===== config.mk =====
export PLATFORM = ihp-sg13g2
export DESIGN_NAME = decode_sign_extend_unit
export DESIGN_NICKNAME = d
export VERILOG_FILES = /design/src/rtl/decode_sign_extend_unit_pkg.sv /design/src/rtl/decode_sign_extend_unit_imm_extend_comb.sv /design/src/rtl/decode_sign_extend_unit.sv
export SDC_FILE = /design/constraint.sdc
export NUM_CORES = 1
export LEC_CHECK = 0
export BUFFER_PORTS_ARGS = -buffer_cell sg13g2_buf_2
export CORE_UTILIZATION = 30
export CTS_BUF_LIST = sg13g2_buf_4
export DETAILED_ROUTE_END_ITERATION = 7
export PLACE_DENSITY = 0.52
export SLEW_MARGIN = 20
export SYNTH_ARGS = -nofsm -noshare
export SYNTH_HDL_FRONTEND = slang
export SYNTH_HIERARCHICAL = 1
export SYNTH_SLANG_ARGS = --single-unit
export TNS_END_PERCENT = 50

===== constraint.sdc =====
create_clock -name clk -period 0.8 [get_ports clk]
set_input_delay 0 -clock clk [delete_from_list [all_inputs] [get_ports clk]]
set_output_delay 0 -clock clk [all_outputs]
set_load 0.02 [all_outputs]

===== src/rtl/decode_sign_extend_unit_pkg.sv =====
// Shared immediate-extension mode encodings for the decode stage.
// The control unit imports these encodings as well.
package decode_sign_extend_unit_pkg;

  localparam logic [1:0] EXT_SIGN   = 2'b00;
  localparam logic [1:0] EXT_ZERO   = 2'b01;
  localparam logic [1:0] EXT_LUI    = 2'b10;
  localparam logic [1:0] EXT_BRANCH = 2'b11;

  localparam int IMM_W_DEFAULT  = 16;
  localparam int DATA_W_DEFAULT = 32;

endpackage


===== src/rtl/decode_sign_extend_unit_imm_extend_comb.sv =====
// Pure combinational mode mux that widens the instruction immediate.
// Branch offsets reuse the sign-extended value and shift it left by two.
module imm_extend_comb
  import decode_sign_extend_unit_pkg::*;
#(
  parameter int IMM_W  = IMM_W_DEFAULT,
  parameter int DATA_W = DATA_W_DEFAULT
) (
  input  logic [IMM_W-1:0]  imm,
  input  logic [1:0]        ext_mode,
  output logic [DATA_W-1:0] ext_value,
  output logic              imm_neg
);

  logic [DATA_W-1:0] sign_ext;
  logic [DATA_W-1:0] zero_ext;
  logic [DATA_W-1:0] lui_ext;
  logic [DATA_W-1:0] branch_ext;

  assign imm_neg    = imm[IMM_W-1];
  assign sign_ext   = {{(DATA_W-IMM_W){imm[IMM_W-1]}}, imm};
  assign zero_ext   = {{(DATA_W-IMM_W){1'b0}}, imm};
  assign lui_ext    = {imm, {(DATA_W-IMM_W){1'b0}}};
  // Upper bits shifted out here are discarded by design.
  assign branch_ext = sign_ext << 2;

  always_comb begin
    ext_value = sign_ext;
    case (ext_mode)
      EXT_SIGN:   ext_value = sign_ext;
      EXT_ZERO:   ext_value = zero_ext;
      EXT_LUI:    ext_value = lui_ext;
      EXT_BRANCH: ext_value = branch_ext;
      default:    ext_value = sign_ext;
    endcase
  end

endmodule


===== src/rtl/decode_sign_extend_unit.sv =====
// Decode-stage immediate extender: combinational result for the ID operand mux
// plus a stall/flush-aware ID/EX register with asynchronous reset.
module decode_sign_extend_unit
  import decode_sign_extend_unit_pkg::*;
#(
  parameter int IMM_W  = IMM_W_DEFAULT,
  parameter int DATA_W = DATA_W_DEFAULT
) (
  input  logic              clk,
  input  logic              rst,
  input  logic [IMM_W-1:0]  instruction,
  input  logic [1:0]        ext_mode,
  input  logic              valid_in,
  input  logic              stall,
  input  logic              flush,
  output logic [DATA_W-1:0] extended_instruction,
  output logic              imm_neg,
  output logic [DATA_W-1:0] ext_q,
  output logic              valid_q
);

  logic [DATA_W-1:0] ext_reg;
  logic              valid_reg;

  imm_extend_comb #(
    .IMM_W  (IMM_W),
    .DATA_W (DATA_W)
  ) u_imm_extend_comb (
    .imm       (instruction),
    .ext_mode  (ext_mode),
    .ext_value (extended_instruction),
    .imm_neg   (imm_neg)
  );

  // Flush outranks stall; the value loads even for bubbles, valid_q qualifies it.
  always_ff @(posedge clk or posedge rst) begin
    if (rst) begin
      ext_reg   <= '0;
      valid_reg <= 1'b0;
    end else if (flush) begin
      ext_reg   <= '0;
      valid_reg <= 1'b0;
    end else if (!stall) begin
      ext_reg   <= extended_instruction;
      valid_reg <= valid_in;
    end
  end

  assign ext_q   = ext_reg;
  assign valid_q = valid_reg;

endmodule


==> results.yml, run 1 <==
status:
  status: "finished, final reports clean"
clock_tree:
  cts_resized: 0
  h-tree-depth: 3
  clockBufferDepth: 2
  numClockSinks: 33
  postCtsSetupRepairBufs: 0
  insertion_delay_ns: 0.23
  cts_root_buffer: "buf_4"
  hold_buffers: 2
  cts_buffers: 9
  cts_tree: "built"
  cts.clk_slew.worst_paths_ns: 0.04
timing:
  slew_viol_final: 0
  drv_fanout: 0
  layout_setup_ws_ns: 0.04588
  finalSetupViolations: 0
  min_period_over_period_pct: 94.26
  maxSlewHeadroom_pct: 90.52
  rsz0062_at_grt: "no"
  max_freq_ghz: 1.326
  worstMarginPinSlew_ns: 0.2376
  clock_skew_ns: 0
  period_minus_slack_ns: 0.7541
  hold_viol_final: 0
  holdWs_ns: 0.01915
yosys:
  synth.area.top_cells: "dfrbpq_1 (42%), a21o_1 (9.5%), nand2b_1 (7.9%)"
  syn_nets: 245
  yosysTopAreaCell: "dfrbpq_1"
  synth_top_area_share_pct: 41.65
  ys_seq_elements: 33
  syn_avg_cell_area_um2: 17.48
  ys_warn_count: 4
  synth-seq-area-share_pct: 41.65
  synth_most_common_cell: "nand2b_1"
  synthesis.instances: 222
  syn_area_um2: 3881
  synth_common_cells: "nand2b_1 (34), dfrbpq_1 (33), nand2_1 (33)"
  ys_types: 18
  synth_ff_type: "dfrbpq_1"
placement:
  dp_worst_setup_slack_ns: -0.01979
  hpwlAfterDp_um: 7856
  place_area_um2: 4663
  gp_congestion: 0.5240
  dp_cells: 336
  port_buffers: 88
setup_path:
  critPathTopFamily: "buffers and inverters"
  r2r-start: "ext_q[26]"
  cp.arrival_ns: 0.75
  cp.depth: 6
  reg2reg_slack_ns: 0.34
  r2r_end: "ext_q[26]"
  critical_path.slowest_cell: "mux2_1"
  ff2ff_path_depth: 2
  cp_cell_sequence: "buf_2 -> buf_2 -> mux2_1 -> a21o_1 -> buf_1 -> buf_2"
  worstSetupPathType: "input pin to output port"
  endpoint_kind: "output port"
  crit_buf_inv: 4
  startpoint_type: "input pin"
  critPathMaxStageDelay_ns: 0.18
  cp.required_ns: 0.80
  crit_end: "extended_instruction[21]"
  crit_path_max_fanout: 8
  critical_path.startpoint: "ext_mode[1]"
  crit_top_cell: "buf_2"
floorplan:
  die_h_um: 148.7
  dieWidth_um: 148.7
  rows: 29
  initial_core_util_pct: 31.25
  pin_count: 89
  core-area_um2: 12420
  die_area_um2: 22120
  taps: 0
global_route:
  grt_use_metal3_pct: 10.94
  grt_util_all_layers_pct: 6.086
  gr-total-overflow: 0
  grt_pass1_vias: 2077
  use_metal2_pct: 13.65
  antenna_found_initial: 0
  grt_pass1_wl_um: 14490
  top_usage_layer: "Metal2"
  grt_max_degree: 9
  use_metal4_pct: 0
pwr:
  ir_drop_v: 0.008302
  p_per_area_nw_per_um2: 824.8
  leakagePower_nw: 492.9
layout:
  fillers: 838
  instances_no_fill: 354
  final_nets: 372
  utilization_pct: 39.17
  finalInstanceArea_um2: 4864
  antenna-diode-count: 0
  area_growth_pct: 25.34
  layout-drive-gt1-share_pct: 36.16
routing:
  wire_per_inst_um: 27.24
  num_vias: 1871
  firstDrtPassIters: 5
  drc: 0
  wl_um: 9643
  avgViaCountPerCell: 5.285
  drt_first_iter_violations: 75
  ant_nets: 0
min_path:
  worstHoldPathType: "input pin to flip-flop"
run:
  cap_violations: 0
-- report_power, final --
| part | switching [W] | internal [W] | total, W |
|---|---|---|---|
| registers | 0.0000261 | 0.00233 | 0.00235 |
| logic | 0.000411 | 0.000367 | 0.000778 |
| clock network | 0.000443 | 0.000438 | 0.000882 |
-- worst min-delay path by stage --
stage / startpoint / endpoint / slack, ns / cells after the start
6_report: stall / ext_q[28] / 0.02 / 3
5_1_grt: stall / ext_q[30] / 0.009 / 3
4_1_cts: stall / ext_q[28] / 0.02 / 3
3_5_place_dp: valid_in / valid_q / 0.19 / 3
3_3_place_gp: valid_in / valid_q / 0.18 / 3
2_1_floorplan: instruction[15] / imm_neg / 0.09 / 1
-- state kept, by name (all words and copies together), names as in the netlist --
register  cells
ext_q        32
valid_q       1
-- placed cells by master, fill, tap and decap left out, types with 4 or more instances in the layout --
cell type	netlist	routed
inv_1	2	9
nand2b_1	34	34
a21oi_1	26	26
buf_1	2	30
buf_8	7	7
nand2_1	33	33
buf_2	7	96
dfrbpq_1	33	33
buf_4	1	13
mux2_1	11	11
mux2_2	4	4
a21o_1	29	29
a21oi_2	7	7
nor2b_1	16	16
-- metal layers --
layer	up-vias	share of wire, %	wire length [µm]
Metal1	1019	-	-
Metal2	834	49	4717
Metal3	16	50	4834
Metal4	2	0.91	88
Metal5	-	0.021	2
-- worst min-delay path, cell delays in order --
cell and delay (ns):
buf_2 0.11, nand2_1 0.05, a21oi_1 0.05
-- logic make-up (layout without fill, tap and decap cells) --
group	after synthesis	after routing	share of synthesized area, %
AOI/OAI and AO/OA	62	62	18.19
muxes	15	15	7.200
DFF	33	33	41.65
buffers and inverters	25	157	13.93
and+or+nand+nor	87	87	19.03
-- area by class of cell --
cell class              instances  area (µm²)  area share (%)
clock buffers                   9       130.6           2.686
clock inverters                 7       38.10          0.7833
inverters                       2       10.89          0.2238
multi-input cells             164        1724           35.43
flip-flops and latches         33        1617           33.23
repair buffers                139        1344           27.64
-- stage by stage --
step                setup TNS [ns]  power [W]
floorplan                        0   0.002891
global placement                 0   0.003162
detailed placement        -0.04193   0.003165
CTS                              0   0.004060
global route                     0   0.004208
finish                           0   0.004012
No activity file was read; power rests on OpenSTA's default activity.
==> run 2: changes to the inputs <==
--- a/config.mk
+++ b/config.mk
@@ -9,7 +9,7 @@
 export CORE_UTILIZATION = 30
 export CTS_BUF_LIST = sg13g2_buf_4
 export DETAILED_ROUTE_END_ITERATION = 7
-export PLACE_DENSITY = 0.52
+export PLACE_DENSITY = 0.5
 export SLEW_MARGIN = 20
 export SYNTH_ARGS = -nofsm -noshare
 export SYNTH_HDL_FRONTEND = slang
==> constraint.sdc (replaced) <==
create_clock -name clk -period 0.9 [get_ports clk]
set_input_delay 0 -clock clk [delete_from_list [all_inputs] [get_ports clk]]
set_output_delay 0 -clock clk [all_outputs]
set_load 0.02 [all_outputs]
==> results.yml, run 2 (same netlist as run 1, synthesis figures left out) <==
status:
  status: "finished, final reports clean"
global_route:
  grt_pass1_wl_um: 14090
  grt_pass1_vias: 2042
  grt_max_degree: 9
  antenna_found_initial: 0
  gr-total-overflow: 0
  grt_util_all_layers_pct: 5.890
floorplan:
  die_area_um2: 22120
  die_h_um: 148.7
  pin_count: 89
  rows: 29
  dieWidth_um: 148.7
  core-area_um2: 12420
  initial_core_util_pct: 31.25
  taps: 0
setup_path:
  endpoint_kind: "output port"
  crit_end: "extended_instruction[23]"
  crit_path_max_fanout: 8
  startpoint_type: "input pin"
  reg2reg_slack_ns: 0.45
  worstSetupPathType: "input pin to output port"
  cp.arrival_ns: 0.71
  ff2ff_path_depth: 2
  r2r_end: "ext_q[26]"
  cp.required_ns: 0.90
  critical_path.startpoint: "ext_mode[1]"
  r2r-start: "ext_q[26]"
layout:
  final_common_cell: "buf_2"
  finalInstanceArea_um2: 4696
  area_growth_pct: 20.99
  final_nets: 363
  layout-drive-gt1-share_pct: 34.78
  layout_common_cells: "buf_2 (96), nand2b_1 (34), nand2_1 (33), dfrbpq_1 (33)"
  largest_register_ff_count: 32
  antenna-diode-count: 0
clock_tree:
  clockBufferDepth: 2
  cts_buffers: 9
  postCtsSetupRepairBufs: 0
  cts.clk_slew.worst_paths_ns: 0.05
  hold_buffers: 2
  cts_tree: "built"
  cts_resized: 0
  h-tree-depth: 3
  insertion_delay_ns: 0.23
  cts_root_buffer: "buf_4"
  numClockSinks: 33
placement:
  gp_congestion: 0.5267
  place_area_um2: 4494
  port_buffers: 88
  hpwlAfterDp_um: 7787
routing:
  drt_first_iter_violations: 80
  wire_per_inst_um: 27.59
  num_vias: 1820
  drc: 0
  firstDrtPassIters: 4
  ant_nets: 0
  wl_um: 9517
  avgViaCountPerCell: 5.275
timing:
  maxSlewHeadroom_pct: 93.09
  finalSetupViolations: 0
  min_period_over_period_pct: 79.12
  hold_viol_final: 0
  max_freq_ghz: 1.404
  rsz0062_at_grt: "no"
  finalSetupTns_ns: 0
  drv_fanout: 0
  worstMarginPinSlew_ns: 0.1733
  period_minus_slack_ns: 0.7120
  clock_skew_ns: 0
  slew_viol_final: 0
min_path:
  worstHoldPathType: "input pin to flip-flop"
  hp-start: "instruction[0]"
pwr:
  p_per_area_nw_per_um2: 756.3
  ir_drop_v: 0.005997
  leakagePower_nw: 500.2
run:
  cap_violations: 0
[run 2: layer usage]
metal   track usage, %  routed length [µm]  up-vias  part of all wire (%)
Metal2           13.17                4614      804                    48
Metal1               -                   -      999                     -
Metal5               0                   6        -                 0.063
Metal4               0                  41        2                  0.43
Metal3           10.61                4855       15                    51
[run 2: worst min-delay path by stage]
stage,depth (start not counted),slack [ns],endpoint
2_1_floorplan,1,0.09,imm_neg
4_1_cts,4,0.06,ext_q[0]
3_5_place_dp,3,0.19,valid_q
3_3_place_gp,3,0.19,valid_q
5_1_grt,4,0.08,ext_q[1]
6_report,4,0.07,ext_q[0]
[run 2: critical path, stage by stage]
cell and delay (ns):
buf_2 0.10, buf_1 0.17, mux2_1 0.20, a21o_1 0.14
buf_2 0.10
[run 2: cell type report]
class | instances | area [µm²]
fill | 846 | 7722
multi-input combinational | 164 | 1724
sequential | 33 | 1617
timing repair buffer | 130 | 1176
clock buffer | 9 | 130.6
clock inverter | 7 | 38.10
inverter | 2 | 10.89
[run 2: report_power, final]
part,switching (W),internal (W)
Sequential,0.0000221,0.00207
Combinational,0.000360,0.000296
Clock,0.000416,0.000390
Total,0.000798,0.00275
[run 2: per-stage QoR]
stage	hold WS, ns	util (%)	power, W	cells	setup WS [ns]
CTS	0.05642	37.81	0.003589	345	0.1800
detailed placement	0.1927	36.19	0.002778	327	0.05092
global placement	0.1896	36.19	0.002775	327	0.09110
floorplan	0.09140	-	0.002569	222	0.1203
finish	0.06810	37.81	0.003551	345	0.1880
global route	0.07848	37.81	0.003710	345	0.1275
==> run 3: changes to the inputs <==
==> constraint.sdc (replaced) <==
create_clock -name clk -period 0.8 [get_ports clk]
set_input_delay 0 -clock clk [delete_from_list [all_inputs] [get_ports clk]]
set_output_delay 0 -clock clk [all_outputs]
set_load 0.02 [all_outputs]
==> results.yml, run 3 (same netlist as run 1, synthesis figures left out) <==
status:
  status: "finished, final reports clean"
timing:
  drv_fanout: 0
  hold_viol_final: 0
  maxSlewHeadroom_pct: 91.10
  slew_viol_final: 0
  max_freq_ghz: 1.368
  period_minus_slack_ns: 0.7307
  finalSetupViolations: 0
  min_period_over_period_pct: 91.34
  worstMarginPinSlew_ns: 0.2230
  clock_skew_ns: 0
  rsz0062_at_grt: "no"
  holdWs_ns: 0.05204
clock_tree:
  cts_buffers: 9
  clockBufferDepth: 2
  cts_resized: 0
  insertion_delay_ns: 0.22
  hold_buffers: 2
  cts_root_buffer: "buf_4"
  cts.clk_slew.worst_paths_ns: 0.04
  h-tree-depth: 3
  postCtsSetupRepairBufs: 0
  cts_tree: "built"
  numClockSinks: 33
global_route:
  grt_max_degree: 9
  grt_pass1_vias: 2119
  grt_pass1_wl_um: 14220
  gr-total-overflow: 0
  antenna_found_initial: 0
  grt_util_all_layers_pct: 5.958
pwr:
  switchingPower_w: 0.0008694
  p_per_area_nw_per_um2: 826.4
  leakagePower_nw: 491.8
  p_clk_share_pct: 21.9
  ir_drop_v: 0.007570
  seq_power_share_pct: 58.9
  switching_share_pct: 21.76
  p_int_w: 0.003125
  power_frac_comb_pct: 19.2
floorplan:
  pin_count: 89
  dieWidth_um: 148.7
  die_h_um: 148.7
  core-area_um2: 12420
  initial_core_util_pct: 31.25
  taps: 0
  rows: 29
  die_area_um2: 22120
routing:
  wl_metal2_um: 4551
  ant_nets: 0
  route.top_layer_used: "Metal4"
  wire_per_inst_um: 26.49
  wl_um: 9405
  firstDrtPassIters: 4
  dr_wl_metal4_um: 1
  drc: 0
  avgViaCountPerCell: 5.225
  drt_first_iter_violations: 63
  num_vias: 1855
  wl_metal3_um: 4852
setup_path:
  crit_top_cell: "buf_2"
  cp.required_ns: 0.80
  r2r-start: "ext_q[5]"
  critPathTopFamily: "buffers and inverters"
  crit_path_max_fanout: 8
  endpoint_kind: "output port"
  critical_path.slowest_cell: "mux2_1"
  crit_buf_inv: 4
  worstSetupPathType: "input pin to output port"
  cp.arrival_ns: 0.73
  critical_path.startpoint: "ext_mode[1]"
  reg2reg_slack_ns: 0.35
  cp_cell_sequence: "buf_2 -> buf_2 -> mux2_1 -> a21o_1 -> buf_1 -> buf_2"
  r2r_end: "ext_q[5]"
  ff2ff_path_depth: 2
  critPathMaxStageDelay_ns: 0.17
  startpoint_type: "input pin"
layout:
  final_common_cell: "buf_2"
  layout_common_cells: "buf_2 (100), nand2b_1 (34), nand2_1 (33), dfrbpq_1 (33), buf_1 (32)"
  area_growth_pct: 24.54
  layout-drive-gt1-share_pct: 35.77
  final_nets: 373
  antenna-diode-count: 0
  finalInstanceArea_um2: 4834
  largest_register_ff_count: 32
placement:
  gp_congestion: 0.5389
  hpwlAfterDp_um: 7803
  place_area_um2: 4632
  port_buffers: 88
min_path:
  worstHoldPathType: "input pin to asynchronous set/reset pin"
run:
  cap_violations: 0
[run 3: power groups by stage]
stage,Combinational [W],Sequential [W],Clock [W]
after floorplan,0.000470,0.00242,0
after global placement,0.000777,0.00238,0
after detailed placement,0.000777,0.00238,0
after CTS,0.000786,0.00235,0.000906
after global routing,0.000849,0.00236,0.000982
final,0.000769,0.00235,0.000875
[run 3: metal layers]
layer   vias to the layer above  track usage, %
Metal1                     1020               -
Metal2                      833           12.74
Metal4                        0               0
Metal5                        -               0
Metal3                        2           11.19
[run 3: worst max-delay path by stage]
| stage | end | cells after the start | slack [ns] |
|---|---|---|---|
| final | extended_instruction[19] | 6 | 0.07 |
| after global routing | extended_instruction[27] | 6 | 0.02 |
| after CTS | extended_instruction[27] | 6 | 0.06 |
| after detailed placement | ext_q[27] | 6 | -0.01 |
| after global placement | ext_q[29] | 6 | 0.005 |
| after floorplan | ext_q[0] | 1 | 0.02 |
[run 3: area by class of cell]
cell class                 instances  area, µm²
clock buffer                       9      130.6
clock inverter                     7      38.10
fill                             854       7584
inverter                           2      10.89
multi-input combinational        164       1724
sequential                        33       1617
timing repair buffer             140       1314
[run 3: metrics by stage]
stage	worst slack (ns)	cells	util [%]	setup TNS [ns]	total power, W
after floorplan	0.02032	222	-	0	0.002891
after global placement	0.005436	337	37.30	0	0.003155
after detailed placement	-0.01011	337	37.30	-0.02436	0.003155
after CTS	0.05681	355	38.92	0	0.004044
after global routing	0.02012	355	38.92	0	0.004187
final	0.06926	355	38.92	0	0.003995
